==> src/rtl/add8_err_monitor_pkg.sv <==
`default_nettype none
// +--------------------------------------------------------------------------+
// | add8_errmon_pkg : FSM state type and width helpers for add8_err_monitor  |
// | Revision 1.0                                                              |
// +--------------------------------------------------------------------------+

package add8_errmon_pkg;

  typedef enum logic [1:0] {
    IDLE  = 2'd0,
    SWEEP = 2'd1,
    DRAIN = 2'd2,
    DONE  = 2'd3
  } state_t;

  // Sweep index covers every {a,b} operand pair.
  function automatic int idx_w(input int opw);
    return 2 * opw;
  endfunction

  function automatic int err_w(input int opw);
    return opw + 1;
  endfunction

  function automatic int cnt_w(input int opw);
    return 2 * opw + 1;
  endfunction

  function automatic int sae_w(input int opw);
    return 3 * opw + 1;
  endfunction

  function automatic int sse_w(input int opw);
    return 4 * opw + 2;
  endfunction

endpackage

`default_nettype wire

==> src/rtl/add8_err_monitor_if.sv <==
`default_nettype none
// +--------------------------------------------------------------------------+
// | add8_err_monitor_if : control, adder and result bundle of the monitor    |
// | sse exists only with ADD8_ERRMON_MSE_EN.  Revision 1.0                   |
// +--------------------------------------------------------------------------+

interface add8_err_monitor_if
  import add8_errmon_pkg::*;
#(
  parameter int OPW = 8
) ();

  logic                    start;
  logic                    busy;
  logic                    done;
  logic [OPW-1:0]          op_a;
  logic [OPW-1:0]          op_b;
  logic [OPW:0]            approx_sum;
  logic [cnt_w(OPW)-1:0]   err_cnt;
  logic [OPW:0]            wce;
  logic [sae_w(OPW)-1:0]   sae;

`ifdef ADD8_ERRMON_MSE_EN
  logic [sse_w(OPW)-1:0]   sse;

  modport master (
    output start, approx_sum,
    input  busy, done, op_a, op_b, err_cnt, wce, sae, sse
  );

  modport slave (
    input  start, approx_sum,
    output busy, done, op_a, op_b, err_cnt, wce, sae, sse
  );
`else
  modport master (
    output start, approx_sum,
    input  busy, done, op_a, op_b, err_cnt, wce, sae
  );

  modport slave (
    input  start, approx_sum,
    output busy, done, op_a, op_b, err_cnt, wce, sae
  );
`endif

endinterface

`default_nettype wire

==> src/rtl/add8_err_monitor_accum.sv <==
`default_nettype none
// +--------------------------------------------------------------------------+
// | add8_err_accum : two-stage error computation and result accumulators     |
// | Squared-error path only with ADD8_ERRMON_MSE_EN.  Revision 1.0           |
// +--------------------------------------------------------------------------+

module add8_err_accum
  import add8_errmon_pkg::*;
#(
  parameter int OPW = 8
) (
  input  logic                   clk,
  input  logic                   rst,
  input  logic                   clear,
  input  logic                   in_valid,
  input  logic [OPW-1:0]         in_a,
  input  logic [OPW-1:0]         in_b,
  input  logic [OPW:0]           in_sum,
  output logic [cnt_w(OPW)-1:0]  err_cnt,
  output logic [OPW:0]           wce,
  output logic [sae_w(OPW)-1:0]  sae
`ifdef ADD8_ERRMON_MSE_EN
  ,
  output logic [sse_w(OPW)-1:0]  sse
`endif
);

  localparam int ERR_W = err_w(OPW);
  localparam int CNT_W = cnt_w(OPW);
  localparam int SAE_W = sae_w(OPW);

  logic             s1_valid;
  logic [OPW-1:0]   s1_a;
  logic [OPW-1:0]   s1_b;
  logic [ERR_W-1:0] s1_sum;

  logic [ERR_W-1:0] exact;
  logic [ERR_W-1:0] err;
  logic             err_nz;

  // Stage 1: capture the pair and the adder's answer for it in one edge.
  always_ff @(posedge clk) begin
    if (rst || clear) begin
      s1_valid <= 1'b0;
      s1_a     <= '0;
      s1_b     <= '0;
      s1_sum   <= '0;
    end else begin
      s1_valid <= in_valid;
      s1_a     <= in_a;
      s1_b     <= in_b;
      s1_sum   <= in_sum;
    end
  end

  always_comb begin
    exact = {1'b0, s1_a} + {1'b0, s1_b};
    if (s1_sum >= exact) begin
      err = s1_sum - exact;
    end else begin
      err = exact - s1_sum;
    end
    err_nz = |err;
  end

  always_ff @(posedge clk) begin
    if (rst || clear) begin
      err_cnt <= '0;
      wce     <= '0;
      sae     <= '0;
    end else if (s1_valid) begin
      err_cnt <= err_cnt + CNT_W'(err_nz);
      sae     <= sae + SAE_W'(err);
      if (err > wce) begin
        wce <= err;
      end
    end
  end

`ifdef ADD8_ERRMON_MSE_EN
  localparam int SSE_W = sse_w(OPW);

  logic [2*ERR_W-1:0] err_sq;

  // Operands widened first so the product keeps its full 2*ERR_W bits.
  assign err_sq = {{ERR_W{1'b0}}, err} * {{ERR_W{1'b0}}, err};

  always_ff @(posedge clk) begin
    if (rst || clear) begin
      sse <= '0;
    end else if (s1_valid) begin
      sse <= sse + SSE_W'(err_sq);
    end
  end
`endif

endmodule

`default_nettype wire

==> src/rtl/add8_err_monitor.sv <==
`default_nettype none
// +--------------------------------------------------------------------------+
// | add8_err_monitor : exhaustive operand sweep and error characterisation   |
// | of an external approximate adder; sse with ADD8_ERRMON_MSE_EN. Rev 1.0   |
// +--------------------------------------------------------------------------+

module add8_err_monitor
  import add8_errmon_pkg::*;
#(
  parameter int OPW = 8
) (
  input  logic               clk,
  input  logic               rst,
  add8_err_monitor_if.slave  mon
);

  localparam int IDX_W = idx_w(OPW);
  localparam logic [IDX_W-1:0] IDX_LAST = '1;

  state_t            state;
  state_t            state_nxt;
  logic              clear;
  logic [IDX_W-1:0]  idx;

  always_ff @(posedge clk) begin
    if (rst) begin
      state <= IDLE;
    end else begin
      state <= state_nxt;
    end
  end

  always_comb begin
    state_nxt = state;
    clear     = 1'b0;
    case (state)
      IDLE: begin
        if (mon.start) begin
          clear     = 1'b1;
          state_nxt = SWEEP;
        end
      end
      SWEEP: begin
        if (idx == IDX_LAST) begin
          state_nxt = DRAIN;
        end
      end
      DRAIN:   state_nxt = DONE;
      DONE:    state_nxt = IDLE;
      default: state_nxt = IDLE;
    endcase
  end

  // idx wraps back to 0 after the last pair, so operands read 0 outside SWEEP.
  always_ff @(posedge clk) begin
    if (rst || clear) begin
      idx <= '0;
    end else if (state == SWEEP) begin
      idx <= idx + 1'b1;
    end
  end

  assign mon.op_a = idx[IDX_W-1:OPW];
  assign mon.op_b = idx[OPW-1:0];
  assign mon.busy = (state == SWEEP) || (state == DRAIN);
  assign mon.done = (state == DONE);

  add8_err_accum #(
    .OPW (OPW)
  ) u_accum (
    .clk      (clk),
    .rst      (rst),
    .clear    (clear),
    .in_valid (state == SWEEP),
    .in_a     (mon.op_a),
    .in_b     (mon.op_b),
    .in_sum   (mon.approx_sum),
    .err_cnt  (mon.err_cnt),
    .wce      (mon.wce),
    .sae      (mon.sae)
`ifdef ADD8_ERRMON_MSE_EN
    ,
    .sse      (mon.sse)
`endif
  );

endmodule

`default_nettype wire
==> src/flat_wrapper.sv <==
// flat-port wrapper written by rule: the top's interface ports become plain ports
module add8_err_monitor_flat import add8_errmon_pkg::*;
#(
  parameter int OPW = 8
)
  (clk, rst, mon_start, mon_approx_sum, mon_busy, mon_done, mon_op_a, mon_op_b, mon_err_cnt, mon_wce, mon_sae);
  add8_err_monitor_if #(.OPW(OPW)) mon_i ();
  input  logic clk;
  input  logic rst;
  input wire logic [$bits(mon_i.start)-1:0] mon_start;
  input wire logic [$bits(mon_i.approx_sum)-1:0] mon_approx_sum;
  output wire logic [$bits(mon_i.busy)-1:0] mon_busy;
  output wire logic [$bits(mon_i.done)-1:0] mon_done;
  output wire logic [$bits(mon_i.op_a)-1:0] mon_op_a;
  output wire logic [$bits(mon_i.op_b)-1:0] mon_op_b;
  output wire logic [$bits(mon_i.err_cnt)-1:0] mon_err_cnt;
  output wire logic [$bits(mon_i.wce)-1:0] mon_wce;
  output wire logic [$bits(mon_i.sae)-1:0] mon_sae;
  assign mon_i.start = mon_start;
  assign mon_i.approx_sum = mon_approx_sum;
  assign mon_busy = mon_i.busy;
  assign mon_done = mon_i.done;
  assign mon_op_a = mon_i.op_a;
  assign mon_op_b = mon_i.op_b;
  assign mon_err_cnt = mon_i.err_cnt;
  assign mon_wce = mon_i.wce;
  assign mon_sae = mon_i.sae;
  add8_err_monitor #(.OPW(OPW)) u_core (.clk(clk), .rst(rst), .mon(mon_i));
endmodule
==> config.mk <==
export PLATFORM = ihp-sg13g2
export DESIGN_NAME = add8_err_monitor_flat
export DESIGN_NICKNAME = d
export VERILOG_FILES = /design/src/rtl/add8_err_monitor_pkg.sv /design/src/rtl/add8_err_monitor_if.sv /design/src/rtl/add8_err_monitor_accum.sv /design/src/rtl/add8_err_monitor.sv /design/src/flat_wrapper.sv
export SDC_FILE = /design/constraint.sdc
export NUM_CORES = 1
export LEC_CHECK = 0
export ABC_CLOCK_PERIOD_IN_PS = 8100
export BUFFER_PORTS_ARGS = -buffer_cell sg13g2_buf_2
export CELL_PAD_IN_SITES_DETAIL_PLACEMENT = 0
export CELL_PAD_IN_SITES_GLOBAL_PLACEMENT = 2
export CORE_MARGIN = 25
export CORE_UTILIZATION = 42
export CTS_CLUSTER_DIAMETER = 80
export DETAILED_ROUTE_END_ITERATION = 6
export PLACE_DENSITY = 0.92
export SLEW_MARGIN = 15
export SYNTH_ARGS = -nofsm -noshare
export SYNTH_HDL_FRONTEND = slang
export SYNTH_HIERARCHICAL = 1
export SYNTH_SLANG_ARGS = --single-unit
==> constraint.sdc <==
create_clock -name clk -period 8.1 [get_ports clk]
set_input_delay 0.81 -clock clk [delete_from_list [all_inputs] [get_ports clk]]
set_output_delay 0.81 -clock clk [all_outputs]
set_load 0.01 [all_outputs]
==> out/metrics.yaml, run 1 <==
setup_path:
  crit_top_cell: "a221oi_1"
  crit_chain: "nand3_1 > a221oi_1 > a21o_1 > nand4_1 > a221oi_1 > a21oi_2 > and3_1 > a22oi_1 > mux2_1 > xnor2_1 > o21ai_1 > a21oi_2 > a221oi_1 > a21o_1 > buf_1 > a21oi_1 > mux2_1"
  cpPeakStageDelay_ns: 0.47
  slowest_stage: "a221oi_1"
  reg2reg_depth: 17
  ff2ff_setup_slack_ns: 3.90
  crit_type: "reg2reg"
  crit_arrival_ns: 4.39
  crit_path_end_kind: "flip-flop"
  worstSetupStartpointType: "flip-flop"
  rr_startpoint: "u_core/u_accum/s1_a[0]"
  critPathRequiredTime_ns: 8.29
  r2r-end: "u_core/u_accum/sae[19]"
  worstPathMaxFanout: 8
floorplanning:
  placementRows: 44
  io_pins: 81
  dieArea_um2: 48800
  die_w_um: 221
  die_h_um: 221
  nWellTaps: 0
  coreArea_um2: 28300
  start_util: 0.434
timing:
  drv_fanout: 1
  slew_headroom: 0.767
  period_needed_ns: 4.20
  drv_slew: 0
  setup_viol: 0
  rsz0062_at_grt: "false"
  tightest_slew_ns: 0.585
  fmax_mhz: 238
  finClkSkew_ns: 0.0132
  hold_viol: 0
  period_share: 0.519
  fin_setup_tns_ns: 0
routing:
  wire_per_inst_um: 24.0
  ant_nets: 0
  drt-pass1-iter-count: 4
  wl_metal4_um: 304
  dr_total_vias: 6020
  dr.max_layer_used: "Metal5"
  drtIter0Drc: 280
  wirelength_mm: 24.5
  metal3_wirelength_mm: 11.5
  viasPerCell: 5.91
  route.detailed.drc: 0
  drt-metal2-wl_mm: 12.6
power:
  fin_total_pwr_mw: 1.17
  p_leak_nw: 940
  powerDensity_nw_per_um2: 83.5
  ir_drop_uv: 1260
final_layout:
  num_antenna_cells: 0
  seq_area_um2: 4650
  instances_no_fill: 1018
  final_util: 0.498
  drive_above_1_share: 0.104
  nets: 1031
  multi_input_area_um2: 6830
  area_growth_syn_to_layout_pct: 14.9
  fillers: 1720
outcome:
  run_status: "complete, but fails checks"
  violations: "fanout limit"
clock_tree:
  cts_hold_buf: 0
  htreeDepth: 4
  cts_root_buffer: "buf_8"
  cts_tree: "built"
  cts-buffers-inserted: 17
  cts_setup_buffers: 0
  worstSkewPairLatency_ns: 0.31
  clockBufferDepth: 2
  clk_pin_slew_ns: 0.03
  cts.repair.resized: 0
  clock_sinks: 95
yosys:
  yosys-top-cells-area: "dfrbpq_1 (38%), nor2_1 (6.6%), xnor2_1 (6.3%), and2_1 (4.9%), a21oi_1 (4.0%)"
  ys_warn_count: 5
  synth_cell_types: 37
  ys_top_cells_by_count: "nor2_1 (111), dfrbpq_1 (95), and2_1 (66), nand2_1 (66), a21oi_1 (54)"
  yosysTopAreaCellShare: 0.380
  yosysTopAreaCell: "dfrbpq_1"
  syn_inst: 854
  synth_most_common_cell: "nor2_1"
  syn_avg_cell_area_um2: 14.3
  synth_flop_cell: "dfrbpq_1"
  synth_area_um2: 12300
  yosysSeqAreaShare: 0.380
  ys_ff_latch: 95
min_path:
  holdPathEnd: "u_core/u_accum/wce[8]"
  worstHoldStart: "u_core/u_accum/wce[8]"
  hold_path.class: "reg2reg"
  hold_depth: 2
placement:
  io_buffer_count: 80
  place_congestion: 0.512
  dp_cells: 1000
  dp_hpwl_mm: 19.7
grt:
  grt_pass1_wl_mm: 39.1
  overflow: 0
  antenna_found_initial: 0
  grt_max_degree: 17
  grtUsageTotal: 0.0690
  grt_pass1_vias: 6279
run:
  max-cap-violations: 0
## worst max-delay path: cells and delay by family, from the launching register on
family | cells | cell delay, ns
compound gates | 10 | 2.49
buf+inv | 1 | 0.17
xor+xnor | 1 | 0.23
simple gates | 3 | 0.58
mux | 2 | 0.37
flops | 1 | 0.26
## area by class of cell
class,instances,area share
Timing Repair Buffer,111,0.0675
Sequential cell,95,0.331
Tie cell,95,0.0490
Clock buffer,17,0.0532
Clock inverter,1,0.000387
Multi-Input combinational cell,663,0.485
Inverter,36,0.0141
## routing by layer
metal   vias to the layer above  track usage
Metal5                        -            0
Metal4                        4            0
Metal3                       76        0.118
Metal2                     2715        0.162
Metal1                     3225            -
## worst max-delay path by stage
stage                                       from                     end  slack, ns  cells after the start
after floorplan           u_core/u_accum/s1_b[0]  u_core/u_accum/sae[17]       5.07                     22
after global placement    u_core/u_accum/s1_a[0]  u_core/u_accum/sae[19]       4.09                     17
after detailed placement  u_core/u_accum/s1_a[0]  u_core/u_accum/sae[19]       3.99                     17
after CTS                 u_core/u_accum/s1_a[0]  u_core/u_accum/sae[18]       3.98                     17
after global routing      u_core/u_accum/s1_a[0]  u_core/u_accum/sae[18]       3.56                     17
final                     u_core/u_accum/s1_a[0]  u_core/u_accum/sae[19]       3.90                     17
## kinds of logic (layout without fill, tap and decap cells)
kind of cell | after synthesis | after routing | synth area share
AND/OR/NAND/NOR | 398 | 398 | 0.288
AO/OA/AOI/OAI | 163 | 163 | 0.141
flip-flops | 95 | 95 | 0.380
buffers and inverters | 94 | 165 | 0.0616
XOR/XNOR | 76 | 76 | 0.0900
multiplexers | 26 | 26 | 0.0385
other | 2 | 95 | 0.00118
## power breakdown
part	internal [mW]	switching, mW	total, mW
clock	0.296	0.140	0.437
combinational	0.0319	0.0580	0.0900
sequential	0.642	0.00573	0.648
total	0.970	0.203	1.17
## state kept, by name, summed over array words and instances (netlist names)
signal / count
u_core/u_accum/err_cnt: 17
u_core/u_accum/s1_b: 8
u_core/u_accum/s1_valid: 1
u_core/u_accum/sae: 25
u_core/u_accum/wce: 9
u_core/u_accum/s1_sum: 9
u_core/state: 2
u_core/idx: 16
u_core/u_accum/s1_a: 8
## per-stage QoR
stage	instance area (µm²)	setup slack [ns]	hold slack, ns
floorplan	12900	5.07	0.297
global placement	13300	4.09	0.293
detailed placement	13300	3.99	0.288
CTS	14100	3.98	0.300
global route	14100	3.56	0.317
finish	14100	3.90	0.298
## placed cells by master, fill, tap and decap left out, types with 36 or more instances in the layout
cell type	instances
xnor2_1	53
nand3_1	38
nand2_1	66
dfrbpq_1	95
buf_2	80
nor2_1	111
o21ai_1	44
tiehi	95
a21oi_1	54
inv_1	36
and2_1	66
(Power assumes the default switching activity.)
==> inputs of run 2 (changes only) <==
ABC_CLOCK_PERIOD_IN_PS = 4000   (was 8100)
CORE_UTILIZATION = 39   (was 42)
PLACE_DENSITY = 0.86   (was 0.92)
clock period = 4 ns   (was 8.1 ns; I/O delays follow)
==> out/metrics.yaml, run 2 (synthesized netlist as in run 1, its figures left out) <==
setup_path:
  critPathRequiredTime_ns: 4.19
  slowest_stage: "a22oi_1"
  crit_chain: "nand3_1 > a221oi_1 > buf_2 > buf_1 > a21oi_1 > nor4_2 > and4_1 > o21ai_1 > and3_1 > a22oi_1 > mux2_1 > xnor2_1 > o21ai_1 > a21oi_2 > a221oi_1 > buf_1 > o21ai_1 > nand4_1 > mux2_1"
  worstSetupStartpointType: "flip-flop"
  rr_startpoint: "u_core/u_accum/s1_b[0]"
  crit_top_cell: "o21ai_1"
  reg2reg_depth: 19
  ff2ff_setup_slack_ns: 0.35
  crit_type: "reg2reg"
  worstPathMaxFanout: 8
  crit_arrival_ns: 3.84
  cpPeakStageDelay_ns: 0.28
  r2r-end: "u_core/u_accum/sae[15]"
  crit_path_end_kind: "flip-flop"
routing:
  drt-pass1-iter-count: 5
  dr_total_vias: 6059
  drtIter0Drc: 264
  route.detailed.drc: 0
  ant_nets: 0
  drt-metal2-wl_mm: 12.5
  metal3_wirelength_mm: 11.7
  viasPerCell: 5.85
  wl_metal4_um: 428
  wire_per_inst_um: 23.8
  dr.max_layer_used: "Metal5"
  wirelength_mm: 24.6
min_path:
  worstHoldStart: "mon_approx_sum[7]"
  holdPathEnd: "u_core/u_accum/s1_sum[7]"
  hold_path.class: "in2reg"
  hold_depth: 2
power:
  switchingPower_mw: 0.421
  fin_total_pwr_mw: 2.39
  p_leak_nw: 1080
  p_sw_frac: 0.176
  power_frac_clock: 0.372
  seqPwrFrac: 0.549
  p_int_mw: 1.97
  power_frac_comb: 0.078
  powerDensity_nw_per_um2: 168
  ir_drop_uv: 5020
clock_tree:
  clk_pin_slew_ns: 0.03
  cts_root_buffer: "buf_8"
  cts-buffers-inserted: 17
  clock_sinks: 95
  cts_setup_buffers: 0
  cts_hold_buf: 0
  htreeDepth: 4
  clockBufferDepth: 2
  cts.repair.resized: 0
  worstSkewPairLatency_ns: 0.31
  cts_tree: "built"
final_layout:
  largest_register_ffs: 25
  nets: 1048
  final_common_cell: "nor2_1"
  reg.largest.list: "u_core/u_accum/sae (25), u_core/u_accum/err_cnt (17), u_core/idx (16)"
  final_util: 0.463
  num_antenna_cells: 0
  fillers: 1916
  area_growth_syn_to_layout_pct: 16.0
  final_cell_mix: "nor2_1 (111), dfrbpq_1 (95), tiehi (95), buf_2 (82)"
  drive_above_1_share: 0.105
  largest-register: "u_core/u_accum/sae"
  design_area_um2: 14200
grt:
  overflow: 0
  grt_pass1_vias: 6138
  grt_max_degree: 17
  grtUsageTotal: 0.0646
  grt_pass1_wl_mm: 39.0
  antenna_found_initial: 0
floorplanning:
  start_util: 0.399
  die_h_um: 227
  die_w_um: 227
  io_pins: 81
  nWellTaps: 0
  dieArea_um2: 51600
  coreArea_um2: 30700
  placementRows: 46
placement:
  io_buffer_count: 80
  place_congestion: 0.510
  dpl_cell_area_um2: 13400
  dp_hpwl_mm: 19.8
timing:
  period_needed_ns: 3.65
  drv_fanout: 1
  fin_setup_tns_ns: 0
  rsz0062_at_grt: "false"
  fmax_mhz: 274
  period_share: 0.912
  finClkSkew_ns: 0.0134
  hold_viol: 0
  tightest_slew_ns: 0.386
  holdWs_ns: 0.249
  setup_viol: 0
  drv_slew: 0
  slew_headroom: 0.846
outcome:
  violations: "fanout limit"
  run_status: "complete, but fails checks"
run:
  max-cap-violations: 0
## run 2: cell count changes in the layout (fill, tap and decap cells not counted), sizes merged
cell,change
buf,+17
## run 2: worst max-delay path by stage
stage	to	from	depth (start not counted)	slack [ns]
2_1_floorplan	u_core/u_accum/sae[17]	u_core/u_accum/s1_b[0]	22	0.97
3_3_place_gp	u_core/u_accum/sae[17]	u_core/u_accum/s1_a[0]	17	0.32
3_5_place_dp	u_core/u_accum/sae[17]	u_core/u_accum/s1_a[0]	17	0.22
4_1_cts	u_core/u_accum/sae[17]	u_core/u_accum/s1_b[0]	17	0.22
5_1_grt	u_core/u_accum/sae[15]	u_core/u_accum/s1_a[0]	20	0.04
6_report	u_core/u_accum/sae[15]	u_core/u_accum/s1_b[0]	19	0.35
## run 2: power by group through the flow
stage	clock, mW	sequential, mW	combinational (mW)
floorplan	0	1.32	0.141
global placement	0	1.32	0.187
detailed placement	0	1.32	0.186
CTS	0.917	1.31	0.187
global route	0.952	1.31	0.211
finish	0.890	1.31	0.187
## run 2: area by class of cell
type                    instances  area [µm²]  share of cell area
clock inverters                 1        5.44            0.000383
flip-flops and latches         95        4650               0.328
clock buffers                  17         749              0.0527
tie cells                      95         689              0.0485
repair buffers                128        1090              0.0764
multi-input cells             663        6830               0.481
inverters                      36         198              0.0139
## run 2: critical path: cells and delay by family (launching register included)
family	cells	cell delay [ns]
xor gates and xnor gates	1	0.23
muxes	2	0.40
buffers and inverters	3	0.40
DFF	1	0.26
AOI/OAI and AO/OA	8	1.33
and+or+nand+nor	5	0.93
## run 2: layer usage
layer   global-route usage  vias to the layer above
Metal1                   -                     3260
Metal2               0.153                     2704
Metal3               0.110                       93
Metal4                   0                        2
Metal5                   0                        -
## run 2: per-stage QoR
step | std cells | setup slack, ns
after floorplan | 947 | 0.969
after global placement | 1013 | 0.319
after detailed placement | 1013 | 0.223
after CTS | 1031 | 0.217
after global routing | 1035 | 0.0412
final | 1035 | 0.350
==> inputs of run 3 (changes only) <==
CELL_PAD_IN_SITES_DETAIL_PLACEMENT = default   (was 0)
CELL_PAD_IN_SITES_GLOBAL_PLACEMENT = default   (was 2)
CORE_UTILIZATION = 45   (was 39)
PLACE_DENSITY = 0.67   (was 0.86)
==> out/metrics.yaml, run 3 (synthesized netlist as in run 1, its figures left out) <==
floorplanning:
  die_w_um: 215
  io_pins: 81
  die_h_um: 215
  coreArea_um2: 26700
  nWellTaps: 0
  placementRows: 43
  dieArea_um2: 46200
  start_util: 0.459
clock_tree:
  cts-buffers-inserted: 17
  clk_pin_slew_ns: 0.03
  worstSkewPairLatency_ns: 0.31
  cts_root_buffer: "buf_8"
  clockBufferDepth: 2
  cts_tree: "built"
  cts_hold_buf: 0
  htreeDepth: 4
  clock_sinks: 95
power:
  ir_drop_uv: 10000
  switchingPower_mw: 0.408
  power_frac_comb: 0.079
  p_leak_nw: 838
  powerDensity_nw_per_um2: 167
  power_frac_clock: 0.369
  seqPwrFrac: 0.552
  p_sw_frac: 0.171
  p_int_mw: 1.97
placement:
  dpl_cell_area_um2: 13400
  dp_cells: 1005
  dp_worst_setup_slack_ns: 0.148
  place_congestion: 0.518
  io_buffer_count: 80
  dp_hpwl_mm: 18.5
setup_path:
  ff2ff_setup_slack_ns: 0.33
  worstPathMaxFanout: 8
  critPathRequiredTime_ns: 4.19
  r2r-end: "u_core/u_accum/sae[21]"
  reg2reg_depth: 19
  crit_arrival_ns: 3.86
  worstSetupStartpointType: "flip-flop"
  rr_startpoint: "u_core/u_accum/s1_a[0]"
  crit_type: "reg2reg"
  crit_path_end_kind: "flip-flop"
timing:
  tightest_slew_ns: 0.319
  drv_fanout: 1
  slew_headroom: 0.873
  fin_setup_tns_ns: 0
  fmax_mhz: 272
  drv_slew: 0
  period_needed_ns: 3.67
  final.setup.worst_slack_ns: 0.329
  period_share: 0.918
  hold_viol: 0
  finClkSkew_ns: 0.0145
  setup_viol: 0
grt:
  grt_pass1_wl_mm: 36.7
  overflow: 0
  antenna_found_initial: 0
  grt_pass1_vias: 5978
  grtUsageTotal: 0.0681
  use_metal4: 0
  grt_max_degree: 17
  use_metal3: 0.112
  grt-busiest-layer: "Metal2"
  use_metal2: 0.165
min_path:
  holdPathEnd: "u_core/u_accum/s1_sum[5]"
  hold_depth: 2
  hold_path.class: "in2reg"
  worstHoldStart: "mon_approx_sum[5]"
routing:
  drtIter0Drc: 331
  ant_nets: 0
  route.detailed.drc: 0
  viasPerCell: 5.78
  wire_per_inst_um: 22.4
  dr_total_vias: 5989
  wirelength_mm: 23.2
  drt-pass1-iter-count: 4
final_layout:
  final_cell_mix: "nor2_1 (111), dfrbpq_1 (95), tiehi (95), buf_2 (85)"
  instances_no_fill: 1036
  drive_above_1_share: 0.108
  num_antenna_cells: 0
  reg.largest.list: "u_core/u_accum/sae (25), u_core/u_accum/err_cnt (17), u_core/idx (16)"
  largest-register: "u_core/u_accum/sae"
  nets: 1049
  fillers: 1550
  area_growth_syn_to_layout_pct: 16.1
  largest_register_ffs: 25
  design_area_um2: 14200
  final_common_cell: "nor2_1"
outcome:
  run_status: "complete, but fails checks"
  violations: "fanout limit"
run:
  max-cap-violations: 0
run 3: cell types whose count changed in the layout (fill, tap and decap cells not counted):
cell / delta
buf_2: +3
buf_1: -1
nor4_2: +1
buf_4: -1
nor4_1: -1
run 3: area by class of cell:
class                   count  area, µm²  share of cell area
flip-flops and latches     95       4650               0.327
multi-input cells         663       6840               0.481
clock buffers              17        749              0.0527
inverters                  36        198              0.0139
repair buffers            129       1090              0.0766
clock inverters             1       5.44            0.000383
tie cells                  95        689              0.0485
run 3: worst max-delay path, stage by stage, from the launching register on:
cell,delay (ns)
dfrbpq_1,0.26
nand3_1,0.18
a221oi_1,0.19
buf_2,0.15
xnor2_1,0.21
inv_2,0.06
a221oi_1,0.27
or3_1,0.21
nand3_1,0.20
nor2_1,0.24
nor3_1,0.11
nor2b_1,0.21
xnor2_1,0.16
nor4_1,0.18
a221oi_1,0.10
buf_1,0.16
nand3b_1,0.18
buf_1,0.18
a21oi_1,0.13
mux2_1,0.18
run 3: per-stage QoR:
| step | total power, mW | utilization | hold slack, ns |
|---|---|---|---|
| after CTS | 2.40 | 0.529 | 0.222 |
| after floorplan | 1.46 | - | 0.297 |
| final | 2.38 | 0.533 | 0.250 |
| after detailed placement | 1.50 | 0.501 | 0.300 |
| after global placement | 1.50 | 0.501 | 0.296 |
| after global routing | 2.46 | 0.533 | 0.220 |
run 3: power by group through the flow:
stage          logic (mW)  clock network, mW  registers (mW)
2_1_floorplan       0.141                  0            1.32
3_3_place_gp        0.178                  0            1.32
3_5_place_dp        0.178                  0            1.32
4_1_cts             0.179              0.905            1.31
5_1_grt             0.211              0.939            1.31
6_report            0.188              0.879            1.31
run 3: worst max-delay path by stage:
stage | slack [ns] | to | cells past startpoint | startpoint
4_1_cts | 0.13 | u_core/u_accum/sae[21] | 18 | u_core/u_accum/s1_a[0]
6_report | 0.33 | u_core/u_accum/sae[21] | 19 | u_core/u_accum/s1_a[0]
2_1_floorplan | 0.97 | u_core/u_accum/sae[17] | 22 | u_core/u_accum/s1_b[0]
3_5_place_dp | 0.15 | u_core/u_accum/sae[19] | 18 | u_core/u_accum/s1_a[0]
5_1_grt | -0.04 | u_core/u_accum/sae[18] | 19 | u_core/u_accum/s1_a[0]
3_3_place_gp | 0.32 | u_core/u_accum/sae[19] | 17 | u_core/u_accum/s1_a[0]
run 3: metal layers:
metal   wire length [µm]  share of wire
Metal4               517          0.022
Metal3             10300           0.45
Metal2             12400           0.53
Metal5                 0              0
run 3: what timing repair did:
item                                    CTS  global route
setup buffers                             0            13
endpoints found under the setup margin    0            22
gates resized for setup                   0             1
